File: config.mk
export PLATFORM = ihp-sg13g2
export DESIGN_NAME = flash_arbiter
export DESIGN_NICKNAME = d
export VERILOG_FILES = /design/src/rtl/flash_arbiter.sv
export SDC_FILE = /design/constraint.sdc
export NUM_CORES = 1
export LEC_CHECK = 0
export BUFFER_PORTS_ARGS = -buffer_cell sg13g2_buf_2
export CELL_PAD_IN_SITES_DETAIL_PLACEMENT = 0
export CELL_PAD_IN_SITES_GLOBAL_PLACEMENT = 1
export CORE_ASPECT_RATIO = 0.5
export CORE_MARGIN = 17
export CORE_UTILIZATION = 40
export CTS_CLUSTER_DIAMETER = 200
export CTS_CLUSTER_SIZE = 4
export DETAILED_ROUTE_END_ITERATION = 6
export PLACE_DENSITY = 0.82
export SLEW_MARGIN = 20
export SYNTH_ARGS = -nofsm -noshare
export SYNTH_HDL_FRONTEND = slang
export SYNTH_SLANG_ARGS = --single-unit
File: constraint.sdc
create_clock -name clk -period 1.42 [get_ports clk]
set_input_delay 0.071 -clock clk [delete_from_list [all_inputs] [get_ports clk]]
set_output_delay 0.071 -clock clk [all_outputs]
set_load 0.02 [all_outputs]
File: src/rtl/flash_arbiter.sv
// flash_arbiter: shares one flash_driver between port 0 (CPU reads) and port 1 (programmer read/write/erase).
// Latency: an open-session read acks READ_WAIT_CYCLES+1 cycles after grant; other ops follow the driver busy handshake.
// Backpressure: req/ack handshake; requests are held until ack and wait while the driver is owned. Busy watchdog: FLASH_ARB_TIMEOUT_EN.
module flash_arbiter #(
    parameter int FLASH_ADDR_SIZE  = 22,
    parameter int READ_WAIT_CYCLES = 2,
    parameter int TIMEOUT_CYCLES   = 65535
) (
    input  logic                       clk,
    input  logic                       rst_n,
    input  logic                       p0_req,
    input  logic [FLASH_ADDR_SIZE-1:0] p0_addr,
    output logic                       p0_ack,
    output logic [15:0]                p0_rdata,
    input  logic                       p1_req,
    input  logic [1:0]                 p1_op,
    input  logic [FLASH_ADDR_SIZE-1:0] p1_addr,
    input  logic [15:0]                p1_wdata,
    output logic                       p1_ack,
    output logic [15:0]                p1_rdata,
    output logic                       p1_err,
    output logic [FLASH_ADDR_SIZE-1:0] drv_addr,
    output logic [15:0]                drv_data_in,
    input  logic [15:0]                drv_data_out,
    output logic                       drv_enable_read,
    output logic                       drv_enable_write,
    output logic                       drv_enable_erase,
    input  logic                       drv_busy
);

    localparam logic [3:0] ST_RST_WAIT = 4'd0;
    localparam logic [3:0] ST_IDLE     = 4'd1;
    localparam logic [3:0] ST_RD_ISSUE = 4'd2;
    localparam logic [3:0] ST_RD_HI    = 4'd3;
    localparam logic [3:0] ST_RD_LO    = 4'd4;
    localparam logic [3:0] ST_SETTLE   = 4'd5;
    localparam logic [3:0] ST_DROP     = 4'd6;
    localparam logic [3:0] ST_WR_ISSUE = 4'd7;
    localparam logic [3:0] ST_WR_HI    = 4'd8;
    localparam logic [3:0] ST_WR_LO    = 4'd9;
    localparam logic [3:0] ST_DONE     = 4'd10;

    localparam logic [1:0] OP_RD = 2'b00;
    localparam logic [1:0] OP_WR = 2'b01;
    localparam logic [1:0] OP_ER = 2'b10;

    // Settle counter counts down to zero; an open session waits READ_WAIT_CYCLES, a fresh one waits 1.
    localparam int            SW          = $clog2(READ_WAIT_CYCLES + 1);
    localparam logic [SW-1:0] SETTLE_OPEN = SW'(READ_WAIT_CYCLES - 1);

    logic [3:0]                 state_q, state_d;
    logic                       last_q, last_d;      // port served most recently
    logic                       owner_q, owner_d;    // port owning the current operation
    logic [1:0]                 op_q, op_d;
    logic [SW-1:0]              sc_q, sc_d;          // settle countdown
    logic                       dc_q, dc_d;          // second DROP cycle marker
    logic                       rw_q, rw_d;          // one idle-busy sample seen in RST_WAIT
    logic                       p0_ack_q, p0_ack_d;
    logic                       p1_ack_q, p1_ack_d;
    logic [15:0]                p0_rdata_q, p0_rdata_d;
    logic [15:0]                p1_rdata_q, p1_rdata_d;
    logic [FLASH_ADDR_SIZE-1:0] drv_addr_q, drv_addr_d;
    logic [15:0]                drv_data_in_q, drv_data_in_d;
    logic                       en_read_q, en_read_d;
    logic                       en_write_q, en_write_d;
    logic                       en_erase_q, en_erase_d;

    logic                       gnt_port;
    logic [1:0]                 gnt_op;
    logic [FLASH_ADDR_SIZE-1:0] gnt_addr;

`ifdef FLASH_ARB_TIMEOUT_EN
    localparam int             TO_W     = $clog2(TIMEOUT_CYCLES + 1);
    localparam logic [TO_W-1:0] TO_LIMIT = TO_W'(TIMEOUT_CYCLES - 1);
    logic [TO_W-1:0]            to_cnt_q, to_cnt_d;
    logic                       p1_err_q, p1_err_d;
`endif

    // Round-robin pick: on a tie the port that was not served last wins.
    always_comb begin
        gnt_port = (p0_req && p1_req) ? ~last_q : p1_req;
        gnt_op   = gnt_port ? p1_op : OP_RD;
        gnt_addr = gnt_port ? p1_addr : p0_addr;
    end

    // Sequencer: arbitration, driver command protocol and ack/data return.
    always_comb begin
        state_d       = state_q;
        last_d        = last_q;
        owner_d       = owner_q;
        op_d          = op_q;
        sc_d          = sc_q;
        dc_d          = dc_q;
        rw_d          = rw_q;
        p0_ack_d      = 1'b0;
        p1_ack_d      = 1'b0;
        p0_rdata_d    = p0_rdata_q;
        p1_rdata_d    = p1_rdata_q;
        drv_addr_d    = drv_addr_q;
        drv_data_in_d = drv_data_in_q;
        en_read_d     = en_read_q;
        en_write_d    = 1'b0;
        en_erase_d    = 1'b0;
`ifdef FLASH_ARB_TIMEOUT_EN
        to_cnt_d      = to_cnt_q;
        p1_err_d      = 1'b0;
`endif

        case (state_q)
            // The driver is not reset with us: wait for two consecutive idle samples.
            ST_RST_WAIT: begin
                if (drv_busy) begin
                    rw_d = 1'b0;
                end else if (rw_q) begin
                    rw_d    = 1'b0;
                    state_d = ST_IDLE;
                end else begin
                    rw_d = 1'b1;
                end
            end

            ST_IDLE: begin
                if (p0_req || p1_req) begin
                    last_d  = gnt_port;
                    owner_d = gnt_port;
                    op_d    = gnt_op;
                    case (gnt_op)
                        OP_RD: begin
                            drv_addr_d = gnt_addr;
                            if (en_read_q) begin
                                sc_d    = SETTLE_OPEN;
                                state_d = ST_SETTLE;
                            end else begin
                                en_read_d = 1'b1;
                                state_d   = ST_RD_ISSUE;
                            end
                        end
                        OP_WR, OP_ER: begin
                            drv_addr_d = gnt_addr;
                            if (gnt_op == OP_WR) begin
                                drv_data_in_d = p1_wdata;
                            end
                            if (en_read_q) begin
                                // Let the driver fall back to idle before the new command.
                                en_read_d = 1'b0;
                                dc_d      = 1'b0;
                                state_d   = ST_DROP;
                            end else begin
                                en_write_d = (gnt_op == OP_WR);
                                en_erase_d = (gnt_op == OP_ER);
                                state_d    = ST_WR_ISSUE;
                            end
                        end
                        default: begin
                            // Reserved op: complete without touching the driver.
                            if (gnt_port) begin
                                p1_ack_d = 1'b1;
                            end else begin
                                p0_ack_d = 1'b1;
                            end
                            state_d = ST_DONE;
                        end
                    endcase
                end else begin
                    // Nothing pending: close the read session.
                    en_read_d = 1'b0;
                end
            end

            ST_RD_ISSUE: state_d = ST_RD_HI;

            ST_RD_HI: begin
                if (drv_busy) begin
                    state_d = ST_RD_LO;
                end
            end

            ST_RD_LO: begin
                if (!drv_busy) begin
                    sc_d    = '0;
                    state_d = ST_SETTLE;
                end
            end

            ST_SETTLE: begin
                if (sc_q == '0) begin
                    if (owner_q) begin
                        p1_rdata_d = drv_data_out;
                        p1_ack_d   = 1'b1;
                    end else begin
                        p0_rdata_d = drv_data_out;
                        p0_ack_d   = 1'b1;
                    end
                    state_d = ST_DONE;
                end else begin
                    sc_d = sc_q - SW'(1);
                end
            end

            ST_DROP: begin
                if (dc_q) begin
                    en_write_d = (op_q == OP_WR);
                    en_erase_d = (op_q == OP_ER);
                    state_d    = ST_WR_ISSUE;
                end else begin
                    dc_d = 1'b1;
                end
            end

            ST_WR_ISSUE: state_d = ST_WR_HI;

            ST_WR_HI: begin
                if (drv_busy) begin
                    state_d = ST_WR_LO;
                end
            end

            ST_WR_LO: begin
                if (!drv_busy) begin
                    if (owner_q) begin
                        p1_ack_d = 1'b1;
                    end else begin
                        p0_ack_d = 1'b1;
                    end
                    state_d = ST_DONE;
                end
            end

            // Ack cycle; a request still held is taken as new from the next cycle.
            ST_DONE: state_d = ST_IDLE;

            default: begin
                rw_d    = 1'b0;
                state_d = ST_RST_WAIT;
            end
        endcase

`ifdef FLASH_ARB_TIMEOUT_EN
        // Busy watchdog: abandon a stuck handshake and resynchronise with the driver.
        if (state_q == ST_RD_ISSUE || state_q == ST_WR_ISSUE) begin
            to_cnt_d = '0;
        end else if (state_q == ST_RD_HI || state_q == ST_RD_LO ||
                     state_q == ST_WR_HI || state_q == ST_WR_LO) begin
            if (to_cnt_q == TO_LIMIT) begin
                if (owner_q) begin
                    p1_ack_d = 1'b1;
                    p1_err_d = 1'b1;
                end else begin
                    p0_ack_d   = 1'b1;
                    p0_rdata_d = 16'hFFFF;
                end
                en_read_d = 1'b0;
                rw_d      = 1'b0;
                state_d   = ST_RST_WAIT;
            end else begin
                to_cnt_d = to_cnt_q + TO_W'(1);
            end
        end
`endif
    end

    // State and registered outputs.
    always_ff @(posedge clk or negedge rst_n) begin
        if (!rst_n) begin
            state_q       <= ST_RST_WAIT;
            last_q        <= 1'b1;
            owner_q       <= 1'b0;
            op_q          <= OP_RD;
            sc_q          <= '0;
            dc_q          <= 1'b0;
            rw_q          <= 1'b0;
            p0_ack_q      <= 1'b0;
            p1_ack_q      <= 1'b0;
            p0_rdata_q    <= '0;
            p1_rdata_q    <= '0;
            drv_addr_q    <= '0;
            drv_data_in_q <= '0;
            en_read_q     <= 1'b0;
            en_write_q    <= 1'b0;
            en_erase_q    <= 1'b0;
        end else begin
            state_q       <= state_d;
            last_q        <= last_d;
            owner_q       <= owner_d;
            op_q          <= op_d;
            sc_q          <= sc_d;
            dc_q          <= dc_d;
            rw_q          <= rw_d;
            p0_ack_q      <= p0_ack_d;
            p1_ack_q      <= p1_ack_d;
            p0_rdata_q    <= p0_rdata_d;
            p1_rdata_q    <= p1_rdata_d;
            drv_addr_q    <= drv_addr_d;
            drv_data_in_q <= drv_data_in_d;
            en_read_q     <= en_read_d;
            en_write_q    <= en_write_d;
            en_erase_q    <= en_erase_d;
        end
    end

`ifdef FLASH_ARB_TIMEOUT_EN
    // Watchdog counter and error flag.
    always_ff @(posedge clk or negedge rst_n) begin
        if (!rst_n) begin
            to_cnt_q <= '0;
            p1_err_q <= 1'b0;
        end else begin
            to_cnt_q <= to_cnt_d;
            p1_err_q <= p1_err_d;
        end
    end

    assign p1_err = p1_err_q;
`else
    assign p1_err = 1'b0;
`endif

    assign p0_ack           = p0_ack_q;
    assign p1_ack           = p1_ack_q;
    assign p0_rdata         = p0_rdata_q;
    assign p1_rdata         = p1_rdata_q;
    assign drv_addr         = drv_addr_q;
    assign drv_data_in      = drv_data_in_q;
    assign drv_enable_read  = en_read_q;
    assign drv_enable_write = en_write_q;
    assign drv_enable_erase = en_erase_q;

endmodule

# Yosys cells after proc, flatten, opt, wreduce, memory -nomap -nowiden

Cells that the tools add are included.
W data, S select, Z words.

Flip-flop bits (word level): 87
Word-level logic and storage cells: 121

Add/sub/neg operators: 1
Equal/unequal tests: 28
Mux-type cells: 55
Bitwise gates (word level): 2
Reductions and logical operators: 19

Operators with widths:

| operator             | number |
|---|---|
| $pmux W4 S11         | 1 |
| $mux W4              | 9 |
| $mux W1              | 28 |
| $ne A2 B2 Y1 const B | 12 |
| $mux W22             | 1 |
| $eq A4 B3 Y1 const B | 4 |
| $eq A4 B4 Y1 const B | 3 |
| $mux W2              | 6 |
| $pmux W1 S2          | 5 |
| $reduce_or A10 Y1    | 1 |
| $reduce_and A3 Y1    | 3 |
| $reduce_and A9 Y1    | 1 |
| $eq A4 B2 Y1 const B | 2 |
| $pmux W4 S2          | 1 |
| $reduce_and A4 Y1    | 2 |
| $pmux W1 S3          | 2 |
| $pmux W2 S3          | 1 |
| $reduce_and A6 Y1    | 1 |
| $eq A2 B1 Y1 const B | 2 |
| $eq A2 B2 Y1 const B | 2 |
| $eq A4 B1 Y1 const B | 1 |
| $logic_not A2 Y1     | 2 |
| $logic_not A4 Y1     | 1 |
| $reduce_and A2 Y1    | 2 |
| 11 further kinds     | 12 |

# Depth between registers and ports, before layout

Gate-level depths: netlist of the first run.

Depth after elaboration: 8
Gate-level depth with buffers: 7
Depth with buffers taken out: 5

# Least setup slack after synthesis of the first run

No wires, ideal clock.

Kind: flip-flop to flip-flop
From: register state_q[0]
To: register drv_addr_q[10], in the netlist drv_addr[10]
Setup time: 0.119 ns
Arrival: 1.087 ns
Required time: 1.301 ns
Path slack: 0.214 ns
Cell stages (with the launch flop): 8
Buffers on the path: 2
Clock period less this slack: 1.206 ns
Path through: dfrbpq_1 -> buf_16 -> nor2b_2 -> and2_2 -> nand2b_2 -> nand2b_2 -> buf_8 -> mux2_1

Cells in the longest elaborated chain, start to end: 2

RTL lines:

| what                               | line | RTL |
|---|---|---|
| from (decl)                        | 51   | `logic [3:0] state_q, state_d;` |
| from (signal assigned)             | 282  | `state_q <= state_d;` |
| $eq A4 B1 Y1                       | 109  | `case (state_q)` |
| $reduce_and A3 Y1 (no source line) | -    |  |
| to (signal assigned)               | 293  | `drv_addr_q <= drv_addr_d;` |
| to (decl)                          | 62   | `logic [FLASH_ADDR_SIZE-1:0] drv_addr_q, drv_addr_d;` |

Every way passes these cells.
A chain may end at the register's enable or synchronous reset.

# Final worst setup path of the first run

From: register state_q[3]
To: register state_q[0]

Cells in the longest elaborated chain, start to end: 3
Elaborated cells on any way between the ends: 22
Those cells by class: eq/ne (19); mux (1); reduce/logical (2)

RTL lines:

| what                                 | line |
|---|---|
| $eq A4 B3 Y1 (tied with other cells) | 109 |
| $ne A2 B2 Y1 (no source line)        | - |
| $reduce_and A9 Y1 (no source line)   | - |

Parallel ways exist; a longest one is shown, timed or not.

==> implementation parameters, run 1 <==
Parameter                              Value

Critical path
  Endpoint arrival time on the critical path    1.44 ns
  CP Data Required Time    approximately 1.6 ns
  CP max FO    6
  Type of the worst setup path    reg -> reg
  Critical path startpoint category    flip-flop
  Slack of the worst reg-to-reg path    roughly 0.15 ns
  Kind of capture point of the worst setup path    flip-flop
  Endpoint of the worst-slack reg-to-reg timing path    state_q[0]
  Critical register-to-register path startpoint    state_q[3]
  Worst r2r path cells    7

Yosys
  Synth top area share    57.9%
  Most frequent cell after synthesis    sg13g2_mux2_1
  Proportion of synthesized chip area in sequential cells    a little under 60%
  Post-synth net total    just under 400
  Count of warnings emitted by yosys    1
  Number of register bits inferred by synthesis    just under 90
  Most frequent cells after synthesis    sg13g2_mux2_1 (91), sg13g2_dfrbpq_1 (87), sg13g2_o21ai_1 (18)
  Post-synthesis cell count    315
  Flip-flop cell with the highest count after synthesis    sg13g2_dfrbpq_1
  Number of different library cells in the post-synthesis netlist    35
  Mean instance size in the synthesized netlist    around 23 sq um
  Post-synthesis cell type with the largest combined area    sg13g2_dfrbpq_1
  Post-synthesis instance area    roughly 7400 sq um
  Largest cells by area after synthesis    sg13g2_dfrbpq_1 (58%), sg13g2_mux2_1 (22%), sg13g2_o21ai_1 (2.2%)

Floorplan
  Total core area    roughly 17000 sq um
  Horizontal die dimension    about 230 um
  Number of ports placed on the die boundary    159
  Tap cell count    0
  Die Footprint    approximately 29000 sq um
  Die outline height    ~130 um
  Starting density of the core    a little over two fifths
  Placement row count    24

Status
  Failing checks    max-fanout violations
  Status    finished with violations

Hold path
  HP Start    p1_req
  Min-delay worst type    in -> reg
  Endpoint of the worst hold-timing path    owner_q
  Min-Delay Path Depth    3

STA
  Worst hold slack    between 0.05 and 0.06 ns
  Tightest slew margin relative to the limit    90.4%
  Pins over their slew limit    0
  Number of endpoints failing setup at the final stage    0
  Final Hold Violating Endpoints    0
  TNS Setup    0 ns
  Final worst-path setup slack    around 0.15 ns
  Worst Tran Pin Value    approximately 0.24 ns
  Highest Clock Rate    just under 800 MHz
  Time the final worst path needs with I/O delays and setup    approximately 1.3 ns
  Pins over their fanout limit    1
  Worst-case clock skew    about 0.011 ns
  Share of the cycle needed by the critical path after routing    89.3%
  Setup repair after global routing missed its margin    false

Finish
  Non-Filler Instances    roughly 560
  Share of final-layout standard cells stronger than drive strength 1    around a third
  Final antenna diode count    0
  FILL cells    roughly 850
  NumNets Final    634
  Layout area overhead    39.6%

GRT
  Via count of the first global-routing pass    about 3400
  Final global-route overflow total    0
  Global routing usage summed across all routing layers    7.38%
  Wire length of the first global-routing pass    roughly 25 mm
  Antenna violations before repair    0
  Maximum number of pins on one net before global-route repair    17

Power
  Cell Pwr Density    roughly 1100 nW/um^2
  Leak    roughly 540 nW
  VDD IR-drop max    14.4 mV
  Total Power Consumption    10.9 mW

Drt
  Vias after detailed routing    about 3200
  Final routed wirelength across all metal layers    approximately 16 mm
  Routed length per placed instance    around 29 um
  Routed via count divided by cell count    between 5 and 6
  Number of violations reported at the end of detailed-routing iteration 0    201
  Detailed Routing Iterations Pass 1    4
  Post-route DRC    0
  Residual antenna-violating net count after detailed routing    0

Flow run
  Number of maximum-capacitance violations    0

Placed design
  Pre-CTS setup slack    approximately 0.16 ns
  Placer Congestion    roughly 0.47
  Post-Place Cells    around 500
  Detailed Place HPWL    ~13 mm
  Count of buffers from port buffering    157

Clocking
  Clock tree from TritonCTS    done
  Clock-pin slew reported for the worst setup and hold paths after clock tree synthesis    approximately 0.030 ns
  H-tree levels    4
  Clk sink count    87
  Clk Tree Root Cell    sg13g2_buf_8
  Clk Latency, worst-skew pair    ~0.30 ns
  Post-CTS setup-driven buffer insertion count    0
  Cts bufs inserted    17
  Max Root-Sink Buffers    2
-- what timing repair did --
item,in CTS,in global routing
endpoints found under the hold margin,49,0
resized for setup,0,0
hold buffers,33,0
-- where the power goes --
| part | internal [mW] | switching [mW] | total (mW) |
|---|---|---|---|
| Sequential | 4.82 | 0.406 | 5.23 |
| Clock | 1.70 | 0.786 | 2.49 |
| Combinational | 1.59 | 1.60 | 3.19 |
| Total | 8.12 | 2.79 | 10.9 |
-- per-stage QoR --
stage | area [sq um] | util, %
6_report | 10300 | 59.2
3_3_place_gp | 8930 | 51.5
4_1_cts | 10300 | 59.2
5_1_grt | 10300 | 59.2
2_1_floorplan | 7360 | -
3_5_place_dp | 8930 | 51.5
-- worst max path at each step --
stage	from	end	slack, ns	cells after the start
floorplan	state_q[0]	drv_addr[10]	0.21	7
global placement	state_q[2]	state_q[0]	0.18	6
detailed placement	state_q[3]	p0_rdata[11]	0.16	6
CTS	state_q[3]	p0_rdata[4]	0.16	6
global route	state_q[3]	state_q[0]	0.08	7
finish	state_q[3]	state_q[0]	0.15	7
-- critical path, cell delays in order (launching register included) --
cell and delay, ns:
sg13g2_dfrbpq_1 0.21, sg13g2_buf_1 0.14, sg13g2_buf_1 0.15, sg13g2_nor2b_1 0.12
sg13g2_a22oi_1 0.10, sg13g2_a21o_1 0.19, sg13g2_and3_1 0.10, sg13g2_or3_1 0.14
-- registers in the layout (all words and copies together) (netlist names), 2 cells and up --
register,flops
drv_data_in,16
drv_addr,22
state_q,4
op_q,2
p0_rdata,16
sc_q,2
p1_rdata,16
-- layout make-up --
cell class	count	area (sq um)	area share, %
Clock buffer	17	749	7.30
Clock inverter	9	49.0	0.477
Inverter	6	32.7	0.318
Multi-Input combinational cell	204	2790	27.2
Sequential cell	87	4260	41.5
Tie cell	1	7.26	0.0707
Timing Repair Buffer	234	2370	23.1
-- cell families (layout without fill, tap and decap cells) --
kind of cell	after synthesis	after routing	synth area share, %
XOR/XNOR	2	2	0.395
AND/OR/NAND/NOR	73	73	9.62
flip-flops	87	87	57.9
buffers and inverters	23	266	3.97
other	1	1	0.0987
AO/OA/AOI/OAI	35	35	4.71
multiplexers	94	94	23.3
-- metal layers --
layer | vias to the layer above | wire, um | global-route usage [%]
Metal1 | 1675 | - | -
Metal2 | 1491 | 10100 | 20.4
Metal3 | 33 | 6110 | 10.3
Metal4 | 0 | 192 | 0
Metal5 | - | 0 | 0
-- placed cells by master (no fill, tap or decap), types with 2 or more instances in the layout --
master                netlist  routed
sg13g2_a21o_1               5       5
sg13g2_buf_2                2     161
sg13g2_buf_16               1      16
sg13g2_nand4_1              4       4
sg13g2_a21oi_1              6       6
sg13g2_a22oi_1              6       6
sg13g2_nor2b_1              7       7
sg13g2_inv_1                6      15
sg13g2_xor2_1               2       2
sg13g2_or4_1                2       2
sg13g2_nor2_1              10      10
sg13g2_buf_8                4       6
sg13g2_nor3_1               2       2
sg13g2_or2_1                2       2
sg13g2_nand2_1             11      11
sg13g2_dlygate4sd3_1        0      33
sg13g2_mux2_1              91      91
sg13g2_nand3_1              9       9
sg13g2_nor2_2               3       3
sg13g2_nand3b_1             2       2
sg13g2_nand2b_2             2       2
sg13g2_and2_1               2       2
sg13g2_nand2b_1             6       6
sg13g2_mux2_2               3       3
sg13g2_and4_1               4       4
sg13g2_dfrbpq_1            87      87
sg13g2_buf_1                6      35
sg13g2_o21ai_1             18      18
sg13g2_or3_1                2       2
No activity file was read; power rests on OpenSTA's default activity.
==> inputs of run 2 (changes only) <==
Clock period 1.42 ns to 1.37 ns, I/O delays scaled along.
==> implementation parameters, run 2 (synthesis results as in run 1) <==
Parameter                              Value

Drt
  Post-route DRC    0 (unchanged)
  Final routed wirelength across all metal layers    16.6 mm (was 16.4 mm)
  Routed length per placed instance    29.7 um (was 29.3 um)
  Detailed Routing Iterations Pass 1    4 (unchanged)
  Number of violations reported at the end of detailed-routing iteration 0    217 (was 201)
  Residual antenna-violating net count after detailed routing    0 (unchanged)
  Vias after detailed routing    3174 (was 3199)
  Routed via count divided by cell count    5.66 (was 5.73)

Critical path
  Ordered cell list for the critical path    nor2b_2, nand2_2, nor2_2, buf_8, mux2_1 (was buf_1, buf_1, nor2b_1, a22oi_1, a21o_1, and3_1, or3_1)
  Type of the worst setup path    reg -> reg (unchanged)
  Critical path startpoint category    flip-flop (unchanged)
  Kind of capture point of the worst setup path    flip-flop (unchanged)
  Largest stage delay, worst path    0.26 ns (was 0.21 ns)
  CP max FO    7 (was 6)
  Worst r2r path cells    5 (was 7)
  Endpoint arrival time on the critical path    1.45 ns (was 1.44 ns)
  CP Data Required Time    1.54 ns (was 1.60 ns)
  Max stage delay cell, worst path    sg13g2_nor2_2 (was sg13g2_dfrbpq_1)

Floorplan
  Die Footprint    29300 sq um (unchanged)
  Die outline height    130 um (unchanged)
  Number of ports placed on the die boundary    159 (unchanged)
  Starting density of the core    42.4% (unchanged)
  Tap cell count    0 (unchanged)
  Horizontal die dimension    226 um (unchanged)
  Placement row count    24 (unchanged)
  Total core area    17300 sq um (unchanged)

Power
  Total internal power    8.40 mW (was 8.12 mW)
  Net switching power    2.88 mW (was 2.79 mW)
  Sequential cell fraction of total power    48.1% (was 47.9%)
  Clock power share    22.7% (was 22.8%)
  Combinational Power Share    29.2% (about the same)
  Switching fraction of total power    25.5% (was 25.6%)
  VDD IR-drop max    15.4 mV (was 14.4 mV)
  Leak    533 nW (was 536 nW)
  Cell Pwr Density    1090 nW/um^2 (was 1060 nW/um^2)

GRT
  Final global-route overflow total    0 (unchanged)
  Antenna violations before repair    0 (unchanged)
  Global routing usage summed across all routing layers    7.59% (was 7.38%)
  Maximum number of pins on one net before global-route repair    17 (unchanged)
  Wire length of the first global-routing pass    25.4 mm (was 24.7 mm)
  Via count of the first global-routing pass    3406 (was 3430)

Clocking
  Clk sink count    87 (unchanged)
  H-tree levels    4 (unchanged)
  Clk Tree Root Cell    sg13g2_buf_8 (unchanged)
  Clk Latency, worst-skew pair    0.29 ns (was 0.30 ns)
  Clock-pin slew reported for the worst setup and hold paths after clock tree synthesis    0.03 ns (about the same)
  Clock tree from TritonCTS    done (unchanged)
  Max Root-Sink Buffers    2 (unchanged)
  Post-CTS Resized    0 (unchanged)
  Cts bufs inserted    17 (unchanged)

Placed design
  Detailed Place HPWL    13.3 mm (was 13.1 mm)
  Pre-CTS setup slack    0.109 ns (was 0.160 ns)
  Cell area after placement    8930 sq um (unchanged)
  Placer Congestion    0.475 (about the same)
  Count of buffers from port buffering    157 (unchanged)
  Post-Place Cells    499 (unchanged)

STA
  Worst-case clock skew    0.00623 ns (was 0.0106 ns)
  Pins over their fanout limit    1 (unchanged)
  Worst Tran Pin Value    0.264 ns (was 0.241 ns)
  Time the final worst path needs with I/O delays and setup    1.28 ns (was 1.27 ns)
  Final Hold Violating Endpoints    0 (unchanged)
  TNS Setup    0 ns (unchanged)
  Pins over their slew limit    0 (unchanged)
  Share of the cycle needed by the critical path after routing    93.7% (was 89.3%)
  Highest Clock Rate    779 MHz (was 789 MHz)
  Number of endpoints failing setup at the final stage    0 (unchanged)
  Tightest slew margin relative to the limit    89.5% (was 90.4%)
  Final worst-path setup slack    0.0861 ns (was 0.152 ns)
  Setup repair after global routing missed its margin    false (unchanged)

Flow run
  Number of maximum-capacitance violations    0 (unchanged)

Finish
  Layout area overhead    40.2% (was 39.6%)
  Leading cell type in the layout, fill and taps excluded    sg13g2_buf_2 (unchanged)
  Commonest non-fill, non-tap cells in the layout    sg13g2_buf_2 (162), sg13g2_mux2_1 (91), sg13g2_dfrbpq_1 (87) (was sg13g2_buf_2 (161), sg13g2_mux2_1 (91), sg13g2_dfrbpq_1 (87))
  Non-Filler Instances    561 (was 558)
  Final antenna diode count    0 (unchanged)
  Share of final-layout standard cells stronger than drive strength 1    35.1% (was 34.8%)
  Utilization of the core after routing    59.5% (was 59.2%)
  Number of flip-flops under the largest register name    22 (unchanged)
  NumNets Final    637 (was 634)
  Non-Filler Cell Area, Final    10300 sq um (about the same)

Hold path
  Min-delay worst type    in -> reg (unchanged)
  Min-Delay Path Depth    3 (unchanged)

Status
  Status    finished with violations (unchanged)
  Failing checks    max-fanout violations (unchanged)
## run 2: final cells by class
type / count / area [sq um]
fillers: 848 / 7020
flip-flops and latches: 87 / 4260
multi-input cells: 204 / 2790
repair buffers: 237 / 2420
clock buffers: 17 / 749
clock inverters: 9 / 49.0
inverters: 6 / 32.7
tie cells: 1 / 7.26
## run 2: per-stage QoR
step,hold WS (ns),power [mW]
finish,0.0552,11.3
global route,0.0387,11.8
CTS,0.0310,11.3
detailed placement,0.258,8.69
global placement,0.256,8.64
floorplan,0.166,7.45
## run 2: repair_timing
item	CTS	global route
endpoints found under the setup margin	0	4
setup buffers	0	2
hold buffers	34	0
hold endpoints to repair	50	0
## run 2: path summary, 6_finish.rpt
kind	from	end	slack [ns]
max reg2reg	state_q[0]	drv_data_in[6]	0.09
min reg2reg	sc_q[1]	sc_q[1]	0.27
min	p1_req	owner_q	0.06
max in group asynchronous	rst_n	p1_rdata[11]	0.52
min in group asynchronous	rst_n	p0_rdata[9]	0.36
max	state_q[0]	drv_data_in[6]	0.09
## run 2: layer usage
layer	vias to the layer above	part of all wire (%)	GRT usage, %	wire, um
Metal4	2	1.4	0	238
Metal5	-	0.036	0	6
Metal2	1455	62	21.2	10300
Metal1	1678	-	-	-
Metal3	39	37	10.4	6110
## run 2: power by group through the flow
stage	clock (mW)	sequential [mW]	combinational (mW)
after detailed placement	0	5.46	3.23
after floorplan	0	5.91	1.53
after global placement	0	5.44	3.20
final	2.56	5.42	3.29
after global routing	2.71	5.53	3.54
after CTS	2.61	5.44	3.30
## run 2: critical path: cells and delay by family (launching register included)
family | cells | cell delay (ns)
buffers and inverters | 1 | 0.16
and+or+nand+nor | 3 | 0.63
muxes | 1 | 0.17
DFF | 1 | 0.20
==> inputs of run 3 (changes only) <==
==> constraint.sdc (replaced) <==
create_clock -name clk -period 1.37 [get_ports clk]
set_input_delay 0.274 -clock clk [delete_from_list [all_inputs] [get_ports clk]]
set_output_delay 0.274 -clock clk [all_outputs]
set_load 0.02 [all_outputs]
==> implementation parameters, run 3 (synthesis results as in run 1) <==
Parameter                              Value

Finish
  FILL cells    879 (was 848)
  Utilization of the core after routing    56.4% (was 59.5%)
  Share of final-layout standard cells stronger than drive strength 1    38.6% (was 35.1%)
  NumNets Final    605 (was 637)
  Non-Filler Cell Area, Final    9780 sq um (was 10300 sq um)
  Layout area overhead    33.0% (was 40.2%)
  Leading cell type in the layout, fill and taps excluded    sg13g2_buf_2 (unchanged)
  Final antenna diode count    0 (unchanged)
  Number of flip-flops under the largest register name    22 (unchanged)
  Commonest non-fill, non-tap cells in the layout    sg13g2_buf_2 (168), sg13g2_mux2_1 (91), sg13g2_dfrbpq_1 (87) (was sg13g2_buf_2 (162), sg13g2_mux2_1 (91), sg13g2_dfrbpq_1 (87))

STA
  Setup repair after global routing missed its margin    false (unchanged)
  Worst-case clock skew    0.0100 ns (was 0.00623 ns)
  Worst hold slack    0.170 ns (was 0.0552 ns)
  Share of the cycle needed by the critical path after routing    90.4% (was 93.7%)
  Final worst-path setup slack    0.131 ns (was 0.0861 ns)
  Pins over their slew limit    0 (unchanged)
  Pins over their fanout limit    1 (unchanged)
  Number of endpoints failing setup at the final stage    0 (unchanged)
  Final Hold Violating Endpoints    0 (unchanged)
  TNS Setup    0 ns (unchanged)
  Worst Tran Pin Value    0.225 ns (was 0.264 ns)
  Highest Clock Rate    807 MHz (was 779 MHz)
  Tightest slew margin relative to the limit    91.0% (was 89.5%)
  Time the final worst path needs with I/O delays and setup    1.24 ns (was 1.28 ns)

Drt
  Post-route DRC    0 (unchanged)
  Routed via count divided by cell count    5.74 (was 5.66)
  Number of violations reported at the end of detailed-routing iteration 0    113 (was 217)
  Routed length per placed instance    29.7 um (about the same)
  Detailed Routing Iterations Pass 1    5 (was 4)
  Vias after detailed routing    3035 (was 3174)
  Final routed wirelength across all metal layers    15.7 mm (was 16.6 mm)
  Residual antenna-violating net count after detailed routing    0 (unchanged)

Floorplan
  Die Footprint    29300 sq um (unchanged)
  Placement row count    24 (unchanged)
  Horizontal die dimension    226 um (unchanged)
  Die outline height    130 um (unchanged)
  Number of ports placed on the die boundary    159 (unchanged)
  Total core area    17300 sq um (unchanged)
  Tap cell count    0 (unchanged)
  Starting density of the core    42.4% (unchanged)

Clocking
  H-tree levels    4 (unchanged)
  Clock tree from TritonCTS    done (unchanged)
  Clk Tree Root Cell    sg13g2_buf_8 (unchanged)
  Post-CTS Resized    0 (unchanged)
  Clk Latency, worst-skew pair    0.30 ns (was 0.29 ns)
  Max Root-Sink Buffers    2 (unchanged)
  Cts bufs inserted    17 (unchanged)
  Number of hold-repair buffers added at the cts stage    0 (was 34)
  Clock-pin slew reported for the worst setup and hold paths after clock tree synthesis    0.03 ns (about the same)
  Clk sink count    87 (unchanged)

Critical path
  CP delay by family, top    simple AND/OR/NAND/NOR gates (unchanged)
  Kind of capture point of the worst setup path    flip-flop (unchanged)
  CP max FO    8 (was 7)
  Ordered cell list for the critical path    nor2b_2, and2_2, nand2b_2, nand2b_2, buf_2, mux2_1 (was nor2b_2, nand2_2, nor2_2, buf_8, mux2_1)
  Largest stage delay, worst path    0.23 ns (was 0.26 ns)
  CP Data Required Time    1.54 ns (about the same)
  Max stage delay cell, worst path    sg13g2_dfrbpq_1 (was sg13g2_nor2_2)
  Critical path buffers and inverters    1 (unchanged)
  Type of the worst setup path    reg -> reg (unchanged)
  Critical path startpoint category    flip-flop (unchanged)
  Endpoint arrival time on the critical path    1.41 ns (was 1.45 ns)
  Crit path top cell by count    sg13g2_nand2b_2

GRT
  Wire length of the first global-routing pass    24.1 mm (was 25.4 mm)
  Antenna violations before repair    0 (unchanged)
  Global routing usage summed across all routing layers    7.25% (was 7.59%)
  Final global-route overflow total    0 (unchanged)
  Maximum number of pins on one net before global-route repair    17 (unchanged)
  Via count of the first global-routing pass    3360 (was 3406)

Placed design
  Detailed Place HPWL    12.9 mm (was 13.3 mm)
  Pre-CTS setup slack    0.0935 ns (was 0.109 ns)
  Cell area after placement    8970 sq um (was 8930 sq um)
  Placer Congestion    0.472 (was 0.475)
  Count of buffers from port buffering    157 (unchanged)

Flow run
  Number of maximum-capacitance violations    0 (unchanged)

Hold path
  Min-delay worst type    in -> reg (unchanged)

Power
  VDD IR-drop max    27.5 mV (was 15.4 mV)
  Cell Pwr Density    1150 nW/um^2 (was 1090 nW/um^2)
  Leak    557 nW (was 533 nW)

Status
  Failing checks    max-fanout violations (unchanged)
  Status    finished with violations (unchanged)
-- run 3: changes by cell type in the layout (fill, tap and decap cells not counted), sizes merged --
| cell | change |
|---|---|
| buf | +2 |
| dlygate4sd3 | -34 |
-- run 3: worst reg2reg max path, stage by stage (launching register included) --
cell and delay [ns]:
sg13g2_dfrbpq_1 0.23, sg13g2_nor2b_2 0.17, sg13g2_and2_2 0.16, sg13g2_nand2b_2 0.05, sg13g2_nand2b_2 0.21, sg13g2_buf_2 0.15, sg13g2_mux2_1 0.14
-- run 3: what timing repair did --
action | 4_1_cts | 5_1_grt
endpoints found under the hold margin | 0 | 0
endpoints found under the setup margin | 0 | 11
setup buffers | 0 | 1
-- run 3: final cells by class --
cell class | instances | area, sq um | share of cell area, %
repair buffers | 205 | 1890 | 19.3
clock buffers | 17 | 749 | 7.66
inverters | 6 | 32.7 | 0.334
clock inverters | 9 | 49.0 | 0.501
flip-flops and latches | 87 | 4260 | 43.6
tie cells | 1 | 7.26 | 0.0742
multi-input cells | 204 | 2790 | 28.6
-- run 3: per-layer routing --
| metal | wire, um | global-route usage (%) |
|---|---|---|
| Metal5 | 0 | 0 |
| Metal3 | 6200 | 10.8 |
| Metal2 | 9350 | 19.2 |
| Metal4 | 161 | 0 |
-- run 3: through the flow --
step | std cells | total power, mW
6_report | 529 | 11.2
5_1_grt | 529 | 11.7
4_1_cts | 528 | 11.3
3_5_place_dp | 502 | 8.72
3_3_place_gp | 502 | 8.69
2_1_floorplan | 315 | 7.45
-- run 3: path summary, 6_finish.rpt --
kind	startpoint	endpoint	slack, ns	depth (start not counted)
max in group asynchronous	rst_n	drv_addr[11]	0.76	3
max	state_q[0]	drv_addr[9]	0.13	6
min reg2reg	sc_q[1]	sc_q[1]	0.27	2
min in group asynchronous	rst_n	drv_enable_write	0.35	2
min	p1_wdata[11]	drv_data_in[11]	0.17	2
max reg2reg	state_q[0]	drv_addr[9]	0.13	6
-- run 3: power by group --
part           internal [mW]  total, mW  switching [mW]
logic                   1.62       3.24            1.63
clock network           1.77       2.56           0.796
registers               5.00       5.42           0.421
